<file path="src/rtl/gc_popcount_accum_if.sv">
// Handshake bundle for gc_popcount_accum: event-vector intake (valid/ready) and count report (valid/yumi).
// Define GC_ACCUM_OVF_EN to carry the sticky saturation flag ovf_o.
interface gc_popcount_accum_if #(
  parameter int width_p     = 8,
  parameter int cnt_width_p = 16
);
  logic                   v_i;
  logic [width_p-1:0]     data_i;
  logic                   ready_o;
  logic                   flush_i;
  logic                   v_o;
  logic [cnt_width_p-1:0] count_o;
  logic                   yumi_i;
`ifdef GC_ACCUM_OVF_EN
  logic                   ovf_o;

  modport slave (
    input  v_i, data_i, flush_i, yumi_i,
    output ready_o, v_o, count_o, ovf_o
  );

  modport master (
    output v_i, data_i, flush_i, yumi_i,
    input  ready_o, v_o, count_o, ovf_o
  );
`else
  modport slave (
    input  v_i, data_i, flush_i, yumi_i,
    output ready_o, v_o, count_o
  );

  modport master (
    output v_i, data_i, flush_i, yumi_i,
    input  ready_o, v_o, count_o
  );
`endif
endinterface

</file>
<file path="src/rtl/gc_popcount_accum.sv">
// Popcount feeder: registers each vector's population count, accumulates it into a saturating window
// and reports on threshold or flush. Optional GC_ACCUM_OVF_EN adds the sticky saturation flag ovf_o.
module gc_popcount_accum #(
  parameter int width_p     = 8,
  parameter int cnt_width_p = 16,
  parameter int threshold_p = 64
) (
  input  logic                clk_i,
  input  logic                rst_ni,
  gc_popcount_accum_if.slave  bus
);

  localparam int pc_width_lp = $clog2(width_p + 1);
  localparam logic [cnt_width_p-1:0] threshold_lp = cnt_width_p'(threshold_p);

  typedef enum logic {
    ACCUM  = 1'b0,
    REPORT = 1'b1
  } state_t;

  state_t                 state_reg, state_next;
  logic                   pc_v_reg, pc_v_next;
  logic [cnt_width_p-1:0] pc_reg, pc_next;
  logic [cnt_width_p-1:0] acc_reg, acc_next;
  logic                   flush_pend_reg, flush_pend_next;
`ifdef GC_ACCUM_OVF_EN
  logic                   ovf_reg, ovf_next;
`endif

  logic [pc_width_lp-1:0] bit_ext [width_p];
  logic [pc_width_lp-1:0] popcnt;
  logic [cnt_width_p:0]   sum;
  logic [cnt_width_p-1:0] sum_sat;
  logic                   ready;
  logic                   accept;

  genvar gi;
  generate
    for (gi = 0; gi < width_p; gi++) begin : g_bit_ext
      assign bit_ext[gi] = pc_width_lp'(bus.data_i[gi]);
    end
  endgenerate

  always_comb begin
    popcnt = '0;
    for (int i = 0; i < width_p; i++) begin
      popcnt = popcnt + bit_ext[i];
    end
  end

  // One extra bit catches the carry so the window clamps instead of wrapping.
  assign sum     = {1'b0, acc_reg} + {1'b0, (pc_v_reg ? pc_reg : '0)};
  assign sum_sat = sum[cnt_width_p] ? '1 : sum[cnt_width_p-1:0];

  assign ready  = (state_reg == ACCUM) | ~pc_v_reg;
  assign accept = bus.v_i & ready;

  assign bus.ready_o = ready;
  assign bus.v_o     = (state_reg == REPORT);
  assign bus.count_o = acc_reg;
`ifdef GC_ACCUM_OVF_EN
  assign bus.ovf_o   = ovf_reg;
`endif

  always_comb begin
    state_next      = state_reg;
    acc_next        = acc_reg;
    flush_pend_next = flush_pend_reg;
    pc_next         = pc_reg;
    pc_v_next       = pc_v_reg;
`ifdef GC_ACCUM_OVF_EN
    ovf_next        = ovf_reg;
`endif

    unique case (state_reg)
      ACCUM: begin
        acc_next = sum_sat;
`ifdef GC_ACCUM_OVF_EN
        ovf_next = ovf_reg | sum[cnt_width_p];
`endif
        // A flush reports even an empty window so downstream sees a barrier.
        if ((sum_sat >= threshold_lp) || flush_pend_reg || bus.flush_i) begin
          state_next      = REPORT;
          flush_pend_next = 1'b0;
        end
      end
      REPORT: begin
        if (bus.flush_i) begin
          flush_pend_next = 1'b1;
        end
        if (bus.yumi_i) begin
          acc_next   = '0;
          state_next = ACCUM;
`ifdef GC_ACCUM_OVF_EN
          ovf_next   = 1'b0;
`endif
        end
      end
      default: state_next = ACCUM;
    endcase

    // The accumulator drains stage 1 every ACCUM cycle; a new accept overrides the drain.
    if (accept) begin
      pc_next   = cnt_width_p'(popcnt);
      pc_v_next = 1'b1;
    end else if (state_reg == ACCUM) begin
      pc_v_next = 1'b0;
    end
  end

  always_ff @(posedge clk_i or negedge rst_ni) begin
    if (!rst_ni) begin
      state_reg      <= ACCUM;
      pc_v_reg       <= 1'b0;
      pc_reg         <= '0;
      acc_reg        <= '0;
      flush_pend_reg <= 1'b0;
`ifdef GC_ACCUM_OVF_EN
      ovf_reg        <= 1'b0;
`endif
    end else begin
      state_reg      <= state_next;
      pc_v_reg       <= pc_v_next;
      pc_reg         <= pc_next;
      acc_reg        <= acc_next;
      flush_pend_reg <= flush_pend_next;
`ifdef GC_ACCUM_OVF_EN
      ovf_reg        <= ovf_next;
`endif
    end
  end

endmodule

</file>
<file path="src/flat_wrapper.sv">
// flat-port wrapper written by rule: the top's interface ports become plain ports
module gc_popcount_accum_flat 
#(
  parameter int width_p     = 8,
  parameter int cnt_width_p = 16,
  parameter int threshold_p = 64
)
  (clk_i, rst_ni, bus_v_i, bus_data_i, bus_flush_i, bus_yumi_i, bus_ready_o, bus_v_o, bus_count_o);
  gc_popcount_accum_if #(.width_p(width_p), .cnt_width_p(cnt_width_p)) bus_i ();
  input  logic clk_i;
  input  logic rst_ni;
  input wire logic [$bits(bus_i.v_i)-1:0] bus_v_i;
  input wire logic [$bits(bus_i.data_i)-1:0] bus_data_i;
  input wire logic [$bits(bus_i.flush_i)-1:0] bus_flush_i;
  input wire logic [$bits(bus_i.yumi_i)-1:0] bus_yumi_i;
  output wire logic [$bits(bus_i.ready_o)-1:0] bus_ready_o;
  output wire logic [$bits(bus_i.v_o)-1:0] bus_v_o;
  output wire logic [$bits(bus_i.count_o)-1:0] bus_count_o;
  assign bus_i.v_i = bus_v_i;
  assign bus_i.data_i = bus_data_i;
  assign bus_i.flush_i = bus_flush_i;
  assign bus_i.yumi_i = bus_yumi_i;
  assign bus_ready_o = bus_i.ready_o;
  assign bus_v_o = bus_i.v_o;
  assign bus_count_o = bus_i.count_o;
  gc_popcount_accum #(.width_p(width_p), .cnt_width_p(cnt_width_p), .threshold_p(threshold_p)) u_core (.clk_i(clk_i), .rst_ni(rst_ni), .bus(bus_i));
endmodule
</file>
<file path="config.mk">
export PLATFORM = ihp-sg13g2
export DESIGN_NAME = gc_popcount_accum_flat
export DESIGN_NICKNAME = d
export VERILOG_FILES = /design/src/rtl/gc_popcount_accum_if.sv /design/src/rtl/gc_popcount_accum.sv /design/src/flat_wrapper.sv
export SDC_FILE = /design/constraint.sdc
export NUM_CORES = 1
export LEC_CHECK = 0
export ABC_AREA = 1
export BUFFER_PORTS_ARGS = -buffer_cell sg13g2_buf_2
export CORE_MARGIN = 35
export CORE_UTILIZATION = 50
export CTS_CLUSTER_DIAMETER = 30
export DETAILED_ROUTE_END_ITERATION = 12
export HOLD_SLACK_MARGIN = 0.08
export PLACE_DENSITY = 0.84
export SYNTH_ARGS = -nofsm -noshare
export SYNTH_HDL_FRONTEND = slang
export SYNTH_SLANG_ARGS = --single-unit
</file>
<file path="constraint.sdc">
create_clock -name clk_i -period 2.4 [get_ports clk_i]
set_clock_uncertainty 0.1 [all_clocks]
set_input_delay 0.12 -clock clk_i [delete_from_list [all_inputs] [get_ports clk_i]]
set_output_delay 0.12 -clock clk_i [all_outputs]
set_load 0.1 [all_outputs]
</file>
==> impl_results.md, run 1 <==
* Fin crit share at 92.8%
* Sequential element share of the synthesized area at 43.4%
* Final Critical Period at 2.23 ns
* Final instance area at 3110 um^2
* Reg2reg path depth at 16
* DR iter-0 viols at 50
* DR WL Metal4 at 86 um
* Req. time, crit path at 2.36 ns
* Critical-path maximum fanout at 5
* Leakage power at 129 nW
* Tap cell instance count at 0
* Reg2reg end: u_core.bus.count_o[12]
* Die Wd at 142 um
* Worst vdd ir at 8.01 mV
* Worst-skew pair later-pin latency at 0.19 ns
* FF+latch count, synth at 23
* Register area at 1130 um^2
* Utilization after layout at 63.4%
* Fmax at 449 MHz
* Ratio of cells with drive above 1 in the final layout at 19.3%
* Ant. Diodes at 0
* Final Max Tran Viols at 0
* GRT Residual Overflow at 0
* Root Driver: buf_4
* Post-Syn Area at 2600 um^2
* Critical path arrival at 2.19 ns
* FP Rows at 18
* Max-fanout violation count at 0
* DR WL Metal3 at 2030 um
* Max Cap Viol at 0
* Yosys warns at 1
* Max H-tree Level at 2
* Full die area at 20,200 um^2
* Antenna violations before repair at 0
* Initial DRT Pass Iterations at 4
* Pin count of the biggest net entering global routing at 9
* DRC at 0
* Outcome: complete, no violations
* Worst hold path type: input port to flip-flop
* Vias per cell at 5.33
* Effective utilization at floorplan at 53.0%
* First-pass GRT wire length at 7720 um
* Clk slew on worst S/H paths at 0.05 ns
* CTS tree: done
* Layout fillers at 260
* CTS Buf Count at 5
* CTS max path bufs at 2
* Core footprint at 4900 um^2
* Crit path from: u_core.pc_reg[0]
* WL Metal2 at 2840 um
* Overall routing resource usage at 3.34%
* Top_reg_cell synth: dfrbpq_1
* Worst slew margin at 91.2%
* FF-to-FF Start: u_core.pc_reg[0]
* Layout area overhead at 19.6%
* Synth area leaders: dfrbpq_1 (43%), o21ai_1 (11%), nand2_1 (8.7%)
* DR WL/cell at 20.3 um
* Final Hold Vio Count at 0
* Power density over cell area at 465 nW/um^2
* Top cell type by total area after synthesis: dfrbpq_1
* DIE HEIGHT at 142 um
* Gpl congestion at 0.489
* Top-area cell type share of the netlist area at 43.4%
* Placed wire-length estimate at 4110 um
* Clock sinks at 23
* Via Count at 1,300
* Buffers added on ports at 30
* Post-synthesis cell type count at 22
* Setup TNS at 0 ns
* R2R setup slack at 0.17 ns
* Multi-input logic area at 1260 um^2
* Worst setup path end: u_core.bus.count_o[12]
* Area after DPL at 2880 um^2
* Synthesized net count at 201
* Final setup fails at 0
* Startpoint types: flip-flop
* Max reg flops at 16
* Avg Synthesized Cell Area at 13.8 um^2
* Crit path capture type: flip-flop
* Vias in the first global route at 1,311
* Total Routed Length at 4960 um
* Number of routed nets with antenna violations at 0
* Cells after Synth at 188
* CP Class: flip-flop to flip-flop
* I/O Pins at 31
* Fin nets at 256
* Worst slew pin tran at 0.220 ns
-- how the worst min path moves through the flow --
stage,startpoint,end,depth (start not counted)
2_1_floorplan,rst_ni,u_core.bus.count_o[10],0
3_3_place_gp,u_core.pc_reg[3],u_core.pc_reg[3],2
3_5_place_dp,u_core.bus.count_o[0],u_core.bus.count_o[0],2
4_1_cts,bus_flush_i,u_core.flush_pend_reg,3
5_1_grt,bus_flush_i,u_core.flush_pend_reg,3
6_report,bus_flush_i,u_core.flush_pend_reg,3
-- critical path: stages (launching register included) --
cell and delay, ns:
dfrbpq_1 0.20, nand3_1 0.16, o21ai_1 0.16, nand2_1 0.09, nand2_2 0.06, nand2_2 0.05
nand2_2 0.05, nand4_1 0.17, nor3_2 0.12, nand3_1 0.18, nor2_2 0.09, nand3_1 0.15
nor3_2 0.18, buf_2 0.13, buf_1 0.08, o21ai_1 0.07, o21ai_1 0.05
-- final cells by class --
cell class,count,area share (%)
multi-input cells,135,40.7
flip-flops and latches,23,36.3
repair buffers,52,15.4
inverters,26,4.56
clock buffers,7,2.80
clock inverters,1,0.175
-- synth_stat cells, types with 2 or more instances --
cell	instances
a21oi_1	14
nand2_2	3
nor3_2	2
dfrbpq_1	23
nand4_1	2
nand3_1	8
nor2b_1	7
nor2_1	12
or2_1	2
inv_1	26
nand2b_1	2
buf_8	2
xnor2_1	13
o21ai_1	32
nand2_1	31
xor2_1	2
nor2b_2	2
-- report_power, final --
group | internal (mW) | switching (mW)
logic | 0.168 | 0.401
clock network | 0.0873 | 0.0796
registers | 0.654 | 0.0546
-- per-stage QoR --
step	setup WS, ns	std cells	power, mW	hold slack, ns
after CTS	0.0828	235	1.45	0.0979
after detailed placement	0.118	223	1.28	0.198
final	0.174	244	1.44	0.0996
after global routing	-0.00431	244	1.52	0.0991
after floorplan	0.0961	188	1.17	0.117
after global placement	0.214	223	1.27	0.199
-- cell usage in the layout, fill, tap and decap left out, drive strengths merged --
| master | instances |
|---|---|
| buf | 55 |
| nand2 | 34 |
| o21ai | 32 |
| inv | 27 |
| dfrbpq | 23 |
| a21oi | 14 |
| xnor2 | 13 |
| nor2 | 13 |
| nor2b | 9 |
| nand3 | 8 |
| dlygate4sd3 | 4 |
| nor3 | 3 |
| nand4 | 2 |
| or2 | 2 |
| nand2b | 2 |
| xor2 | 2 |
| a21o | 1 |
-- logic make-up (layout without fill, tap and decap cells) --
kind of cell | Yosys count | after routing | synth area share [%]
AND/OR/NAND/NOR | 73 | 73 | 23.8
AO/OA/AOI/OAI | 47 | 47 | 16.6
buffers and inverters | 30 | 86 | 7.90
flip-flops | 23 | 23 | 43.4
XOR/XNOR | 15 | 15 | 8.39
-- layer usage --
| metal | part of all wire, % | global-route usage [%] |
|---|---|---|
| Metal4 | 1.7 | 0 |
| Metal2 | 57 | 8.53 |
| Metal5 | 0 | 0 |
| Metal3 | 41 | 5.21 |
-- timing repair --
item,in CTS,in global routing
hold endpoints to repair,7,0
setup endpoints to repair,0,16
setup buffers,0,9
hold buffers,4,0
gates resized for setup,0,1
Note: power is estimated with default switching activity, not from simulation.
==> run 2, diff against run 1 <==
--- a/config.mk
+++ b/config.mk
@@ -6,7 +6,7 @@
 export NUM_CORES = 1
 export LEC_CHECK = 0
 export ABC_AREA = 1
-export BUFFER_PORTS_ARGS = -buffer_cell sg13g2_buf_2
+export BUFFER_PORTS_ARGS = -buffer_cell sg13g2_buf_1
 export CORE_MARGIN = 35
 export CORE_UTILIZATION = 50
 export CTS_CLUSTER_DIAMETER = 30
==> run 2 against run 1 <==
  * Largest cell class unchanged
  * Via count fell by 1.4%
  * Setup slack got worse by 0.014 ns
  * Maximum frequency fell by 0.64%
  * Critical endpoint is now u_core.flush_pend_reg
  * Non-clock buffer count fell by 5
  * Highest routed layer unchanged
  * Core utilization fell by 2.2 points
  * Global-route usage fell by 0.14 points
  * Critical path type unchanged
  * Die area did not move
  * Clock power barely moved
  * Register-to-register slack barely moved
==> impl_results.md, run 2 (synthesized netlist as in run 1, its figures left out) <==
* Worst-skew pair later-pin latency at 0.19 ns (about the same)
* Leakage power at 130 nW (was 129 nW)
* Switching Fraction at 37.3% (was 37.0%)
* Setup TNS at 0 ns (unchanged)
* Buffers added on ports at 30 (unchanged)
* Pint at 0.891 mW (was 0.910 mW)
* Layout area overhead at 15.4% (was 19.6%)
* Leading cell types in the layout, fill and taps excluded: buf_1 (45), o21ai_1 (32), nand2_1 (31) (was o21ai_1 (32), buf_2 (32), nand2_1 (31))
* Pin count of the biggest net entering global routing at 9 (unchanged)
* Vias in the first global route at 1,259 (was 1,311)
* CTS tree: done (unchanged)
* Req. time, crit path at 2.37 ns (was 2.36 ns)
* First-pass GRT wire length at 7210 um (was 7720 um)
* RSZ-0062 raised after global routing: no
* GRT Residual Overflow at 0 (unchanged)
* Worst vdd ir at 5.21 mV (was 8.01 mV)
* DRC at 0 (unchanged)
* Number of routed nets with antenna violations at 0 (unchanged)
* Final Hold Vio Count at 0 (unchanged)
* Fmax at 446 MHz (was 449 MHz)
* Core footprint at 4900 um^2 (unchanged)
* Root Driver: buf_4 (unchanged)
* Startpoint types: flip-flop (unchanged)
* CP Class: flip-flop to flip-flop (unchanged)
* Worst slew pin tran at 0.440 ns (was 0.220 ns)
* Gpl congestion at 0.490 (was 0.489)
* CTS max path bufs at 2 (unchanged)
* Effective utilization at floorplan at 53.0% (unchanged)
* Final setup fails at 0 (unchanged)
* WL Metal2 at 2600 um (was 2840 um)
* Outcome: complete, no violations (unchanged)
* Most common cell after layout, fill and taps aside: buf_1
* Fin crit share at 93.4% (was 92.8%)
* FP Rows at 18 (unchanged)
* Initial DRT Pass Iterations at 4 (unchanged)
* DR WL/cell at 19.7 um (was 20.3 um)
* Max-fanout violation count at 0 (unchanged)
* Overall routing resource usage at 3.21% (was 3.34%)
* Ratio of cells with drive above 1 in the final layout at 6.28% (was 19.3%)
* Ant. Diodes at 0 (unchanged)
* Placed wire-length estimate at 3870 um (was 4110 um)
* Clk slew on worst S/H paths at 0.05 ns (about the same)
* Critical-path maximum fanout at 6 (was 5)
* Max Cap Viol at 0 (unchanged)
* Crit path capture type: flip-flop (unchanged)
* Full die area at 20,200 um^2 (unchanged)
* Max reg flops at 16 (unchanged)
* Net Switching at 0.530 mW (was 0.535 mW)
* Antenna violations before repair at 0 (unchanged)
* Total Routed Length at 4700 um (was 4960 um)
* Tap cell instance count at 0 (unchanged)
* Via Count at 1,282 (was 1,300)
* Max H-tree Level at 2 (unchanged)
* CTS Buf Count at 5 (unchanged)
* Clock sinks at 23 (unchanged)
* Worst slew margin at 82.5% (was 91.2%)
* DR iter-0 viols at 21 (was 50)
* Worst hold path type: input port to async pin (was input port to flip-flop)
* Final Critical Period at 2.24 ns (was 2.23 ns)
* I/O Pins at 31 (unchanged)
* Vias per cell at 5.36 (was 5.33)
* DR WL Metal3 at 2030 um (about the same)
* Critical path arrival at 2.21 ns (was 2.19 ns)
* DIE HEIGHT at 142 um (unchanged)
* Die Wd at 142 um (unchanged)
* DR WL Metal4 at 72 um (was 86 um)
* Tot Pwr at 1.42 mW (was 1.44 mW)
* Logic gate share of total power at 38.2% (was 39.4%)
* Clk network pwr share at 11.9% (was 11.6%)
* Power density over cell area at 474 nW/um^2 (was 465 nW/um^2)
* Fin nets at 251 (was 256)
* Sequential Power Share at 49.9% (was 49.1%)
* Final Max Tran Viols at 0 (unchanged)
==> run 2: cell types whose count changed in the layout (fill, tap and decap cells not counted), sizes merged <==
cell | previous run | this run
buf | 55 | 51
dlygate4sd3 | 4 | 3
==> run 2: per-layer routing <==
metal | track usage (%) | vias to the layer above | part of all wire [%]
Metal4 | 0 | 0 | 1.5
Metal2 | 7.97 | 542 | 55
Metal5 | 0 | - | 0
Metal1 | - | 723 | -
Metal3 | 5.15 | 17 | 43
==> run 2: layout make-up <==
class / instances / area (um^2)
clock inverter: 1 / 5.44
fill: 276 / 1900
clock buffer: 7 / 87.1
sequential: 23 / 1130
timing repair buffer: 47 / 370
multi-input combinational: 135 / 1260
inverter: 26 / 142
==> run 2: power groups by stage <==
stage	logic, mW	clock network [mW]	registers [mW]
2_1_floorplan	0.302	0	0.866
3_3_place_gp	0.538	0	0.715
3_5_place_dp	0.542	0	0.717
4_1_cts	0.547	0.172	0.711
5_1_grt	0.594	0.186	0.720
6_report	0.543	0.169	0.709
==> run 2: path summary, 6_finish.rpt <==
kind                       slack (ns)             start  cells after the start                     end
max                              0.16   u_core.pc_v_reg                     18   u_core.flush_pend_reg
min                              0.10            rst_ni                      1  u_core.bus.count_o[11]
max reg2reg                      0.16   u_core.pc_v_reg                     18   u_core.flush_pend_reg
min reg2reg                      0.21  u_core.pc_reg[3]                      2        u_core.pc_reg[3]
max in group asynchronous        1.63            rst_ni                      3        u_core.pc_reg[1]
min in group clk_i               0.10       bus_flush_i                      3   u_core.flush_pend_reg
==> run 2: metrics by stage <==
step                      setup slack [ns]  instances  util, %  instance area [um^2]  hold WS (ns)
after floorplan                     0.0961        188        -                  2600         0.117
after global placement               0.101        222     57.4                  2810         0.195
after detailed placement            0.0201        222     57.4                  2810         0.196
after CTS                           0.0123        233     60.3                  2950        0.0934
after global routing               0.00677        239     61.2                  3000        0.0950
final                                0.159        239     61.2                  3000         0.105
==> run 2: timing repair <==
item / 4_1_cts / 5_1_grt
hold buffers: 3 / 0
hold endpoints to repair: 5 / 0
gates resized for setup: 0 / 1
setup buffers: 0 / 6
endpoints found under the setup margin: 0 / 12
==> run 2: worst max-delay path, stage by stage (launching register included) <==
cell and delay [ns]:
dfrbpq_1 0.21, buf_1 0.11, nand3_1 0.06, nor2b_1 0.14, nand2_1 0.09, nand2_2 0.05, nand2_2 0.05, nand2_2 0.05
nand4_1 0.16, nor3_2 0.16, nand3_1 0.19, nor2_2 0.09, nand3_1 0.14, nor3_2 0.19, buf_1 0.13, nor2b_2 0.05
nand2_1 0.05, nand2_1 0.06, nor2b_1 0.06
==> run 3, diff against run 2 <==
--- a/config.mk
+++ b/config.mk
@@ -12,7 +12,7 @@
 export CTS_CLUSTER_DIAMETER = 30
 export DETAILED_ROUTE_END_ITERATION = 12
 export HOLD_SLACK_MARGIN = 0.08
-export PLACE_DENSITY = 0.84
+export PLACE_DENSITY = 0.77
 export SYNTH_ARGS = -nofsm -noshare
 export SYNTH_HDL_FRONTEND = slang
 export SYNTH_SLANG_ARGS = --single-unit
==> run 3 against run 2 <==
  * Die area unchanged
  * Combinational power about the same
  * Global-route usage increased by 0.17 points
  * Worst hold slack got worse by 0.0025 ns
  * Via count increased by 0.62%
  * Total power about the same
  * Setup slack improved by 0.041 ns
  * Sequential cell count unchanged
  * Cell count increased by 0.42%
  * Wire length increased by 1.8%
  * Critical path type unchanged
  * Highest routed layer unchanged
==> impl_results.md, run 3 (synthesized netlist as in run 1, its figures left out) <==
* GRT Residual Overflow at 0 (unchanged)
* Worst slew margin at 83.0% (was 82.5%)
* Buffers added on ports at 30 (unchanged)
* Fin crit share at 91.7% (was 93.4%)
* Max Cap Viol at 0 (unchanged)
* Total Routed Length at 4780 um (was 4700 um)
* Worst-skew pair later-pin latency at 0.19 ns (about the same)
* Initial DRT Pass Iterations at 4 (unchanged)
* Reg2reg end: u_core.bus.count_o[10] (was u_core.flush_pend_reg)
* Final Max Tran Viols at 0 (unchanged)
* Effective utilization at floorplan at 53.0% (unchanged)
* Net Switching at 0.533 mW (was 0.530 mW)
* Placed wire-length estimate at 3950 um (was 3870 um)
* Pint at 0.889 mW (was 0.891 mW)
* Leading cell types in the layout, fill and taps excluded: buf_1 (45), o21ai_1 (32), nand2_1 (31) (unchanged)
* First-pass GRT wire length at 7700 um (was 7210 um)
* Die Wd at 142 um (unchanged)
* DR WL/cell at 19.9 um (was 19.7 um)
* Register area at 1130 um^2 (unchanged)
* Clk network pwr share at 11.9% (about the same)
* FF-to-FF Start: u_core.pc_v_reg (unchanged)
* CP max stage cell: dfrbpq_1 (unchanged)
* Root Driver: buf_4 (unchanged)
* Setup TNS at 0 ns (unchanged)
* Full die area at 20,200 um^2 (unchanged)
* R2R setup slack at 0.20 ns (was 0.16 ns)
* Source of the worst hold timing path: bus_flush_i
* Delay-heaviest family, CP: simple AND/OR/NAND/NOR gates (unchanged)
* CP Class: flip-flop to flip-flop (unchanged)
* Max-fanout violation count at 0 (unchanged)
* Delay of the slowest critical-path stage at 0.22 ns (was 0.21 ns)
* Clock sinks at 23 (unchanged)
* Logic gate share of total power at 38.4% (was 38.2%)
* Worst slew pin tran at 0.427 ns (was 0.440 ns)
* Leakage power at 130 nW (about the same)
* Vias in the first global route at 1,335 (was 1,259)
* Critical path arrival at 2.16 ns (was 2.21 ns)
* I/O Pins at 31 (unchanged)
* Worst vdd ir at 9.09 mV (was 5.21 mV)
* Worst hold endpoint: u_core.flush_pend_reg
* Ratio of cells with drive above 1 in the final layout at 6.25% (was 6.28%)
* Sequential Power Share at 49.8% (was 49.9%)
* Max H-tree Level at 2 (unchanged)
* Final Hold Vio Count at 0 (unchanged)
* Worst path bufs/invs at 1 (was 2)
* Core footprint at 4900 um^2 (unchanged)
* Antenna violations before repair at 0 (unchanged)
* Via Count at 1,290 (was 1,282)
* Most common cell after layout, fill and taps aside: buf_1 (unchanged)
* Worst Hold Depth at 3
* DIE HEIGHT at 142 um (unchanged)
* Power density over cell area at 472 nW/um^2 (was 474 nW/um^2)
* Vias per cell at 5.38 (was 5.36)
* Startpoint types: flip-flop (unchanged)
* Gpl congestion at 0.523 (was 0.490)
* Crit path capture type: flip-flop (unchanged)
* DRC at 0 (unchanged)
* Hold WS at 0.102 ns (was 0.105 ns)
* Switching Fraction at 37.5% (was 37.3%)
* Pin count of the biggest net entering global routing at 9 (unchanged)
* DR iter-0 viols at 31 (was 21)
* Layout fillers at 280 (was 276)
* Critical-path maximum fanout at 8 (was 6)
* Critical Path, Cell by Cell: nand3_1 -> o21ai_1 -> nand2_1 -> nand2_2 -> nand2_2 -> nand2_2 -> nand4_1 -> nor3_2 -> nand3_1 -> nor2_2 -> nand3_1 -> nor3_2 -> buf_2 -> o21ai_1 -> o21ai_1 (was buf_1 -> nand3_1 -> nor2b_1 -> nand2_1 -> nand2_2 -> nand2_2 -> nand2_2 -> nand4_1 -> nor3_2 -> nand3_1 -> nor2_2 -> nand3_1 -> nor3_2 -> buf_1 -> nor2b_2 -> nand2_1 -> nand2_1 -> nor2b_1)
* Multi-input logic area at 1260 um^2 (unchanged)
* Outcome: complete, no violations (unchanged)
* Reg2reg path depth at 15 (was 18)
* CTS Buf Count at 5 (unchanged)
* Number of routed nets with antenna violations at 0 (unchanged)
* Req. time, crit path at 2.36 ns (was 2.37 ns)
* FP Rows at 18 (unchanged)
* Final setup fails at 0 (unchanged)
* Fmax at 455 MHz (was 446 MHz)
* Final Critical Period at 2.20 ns (was 2.24 ns)
* Fin nets at 252 (was 251)
* Worst hold path type: input port to flip-flop (was input port to async pin)
* Ant. Diodes at 0 (unchanged)
* Max reg flops at 16 (unchanged)
* CTS max path bufs at 2 (unchanged)
* Tap cell instance count at 0 (unchanged)
* Layout area overhead at 16.1% (was 15.4%)
* CTS tree: done (unchanged)
* Clk slew on worst S/H paths at 0.04 ns (was 0.05 ns)
* CTS resizes at 0 (unchanged)
* Overall routing resource usage at 3.38% (was 3.21%)
-- run 3: changes by cell type in the layout (fill, tap and decap cells not counted) --
cell / delta
dlygate4sd3_1: +1
-- run 3: power by group through the flow --
stage / Clock, mW / Combinational (mW) / Sequential [mW]
after detailed placement: 0 / 0.548 / 0.716
after CTS: 0.174 / 0.554 / 0.709
after global routing: 0.191 / 0.599 / 0.718
after floorplan: 0 / 0.302 / 0.866
final: 0.169 / 0.546 / 0.708
after global placement: 0 / 0.542 / 0.714
-- run 3: how the worst max path moves through the flow --
stage                                startpoint                      to  cells past startpoint
final                           u_core.pc_v_reg  u_core.bus.count_o[10]                     15
after global routing            u_core.pc_v_reg  u_core.bus.count_o[10]                     15
after CTS                       u_core.pc_v_reg  u_core.bus.count_o[10]                     15
after detailed placement        u_core.pc_v_reg  u_core.bus.count_o[10]                     15
after global placement          u_core.pc_v_reg  u_core.bus.count_o[10]                     15
after floorplan           u_core.bus.count_o[1]   u_core.bus.count_o[3]                     15
-- run 3: repair_timing --
action,4_1_cts,5_1_grt
setup buffers,0,5
endpoints found under the setup margin,0,10
hold endpoints to repair,8,0
hold buffers,4,0
-- run 3: worst reg2reg max path: stages, from the launching register on --
cell and delay [ns]:
dfrbpq_1 0.22, nand3_1 0.16, o21ai_1 0.17, nand2_1 0.09
nand2_2 0.05, nand2_2 0.05, nand2_2 0.05, nand4_1 0.18
nor3_2 0.12, nand3_1 0.17, nor2_2 0.09, nand3_1 0.14
nor3_2 0.18, buf_2 0.17, o21ai_1 0.08, o21ai_1 0.04
-- run 3: cell type report --
cell class                 count  share of cell area, %
multi-input combinational    135                   42.0
sequential                    23                   37.4
timing repair buffer          48                   12.8
inverter                      26                   4.70
clock buffer                   7                   2.89
clock inverter                 1                  0.181
-- run 3: metrics by stage --
stage	util (%)	instances	area (um^2)	setup slack, ns	power, mW
floorplan	-	188	2600	0.0961	1.17
global placement	57.6	223	2820	0.186	1.26
detailed placement	57.6	223	2820	0.113	1.26
CTS	60.8	235	2980	0.100	1.44
global route	61.5	240	3010	-0.0110	1.51
finish	61.5	240	3010	0.200	1.42
-- run 3: layer usage --
metal | global-route usage, % | up-vias | share of wire [%] | routed length, um
Metal1 | - | 725 | - | -
Metal2 | 7.63 | 557 | 50 | 2400
Metal3 | 6.03 | 8 | 49 | 2350
Metal4 | 0 | 0 | 0.86 | 41
Metal5 | 0 | - | 0 | 0
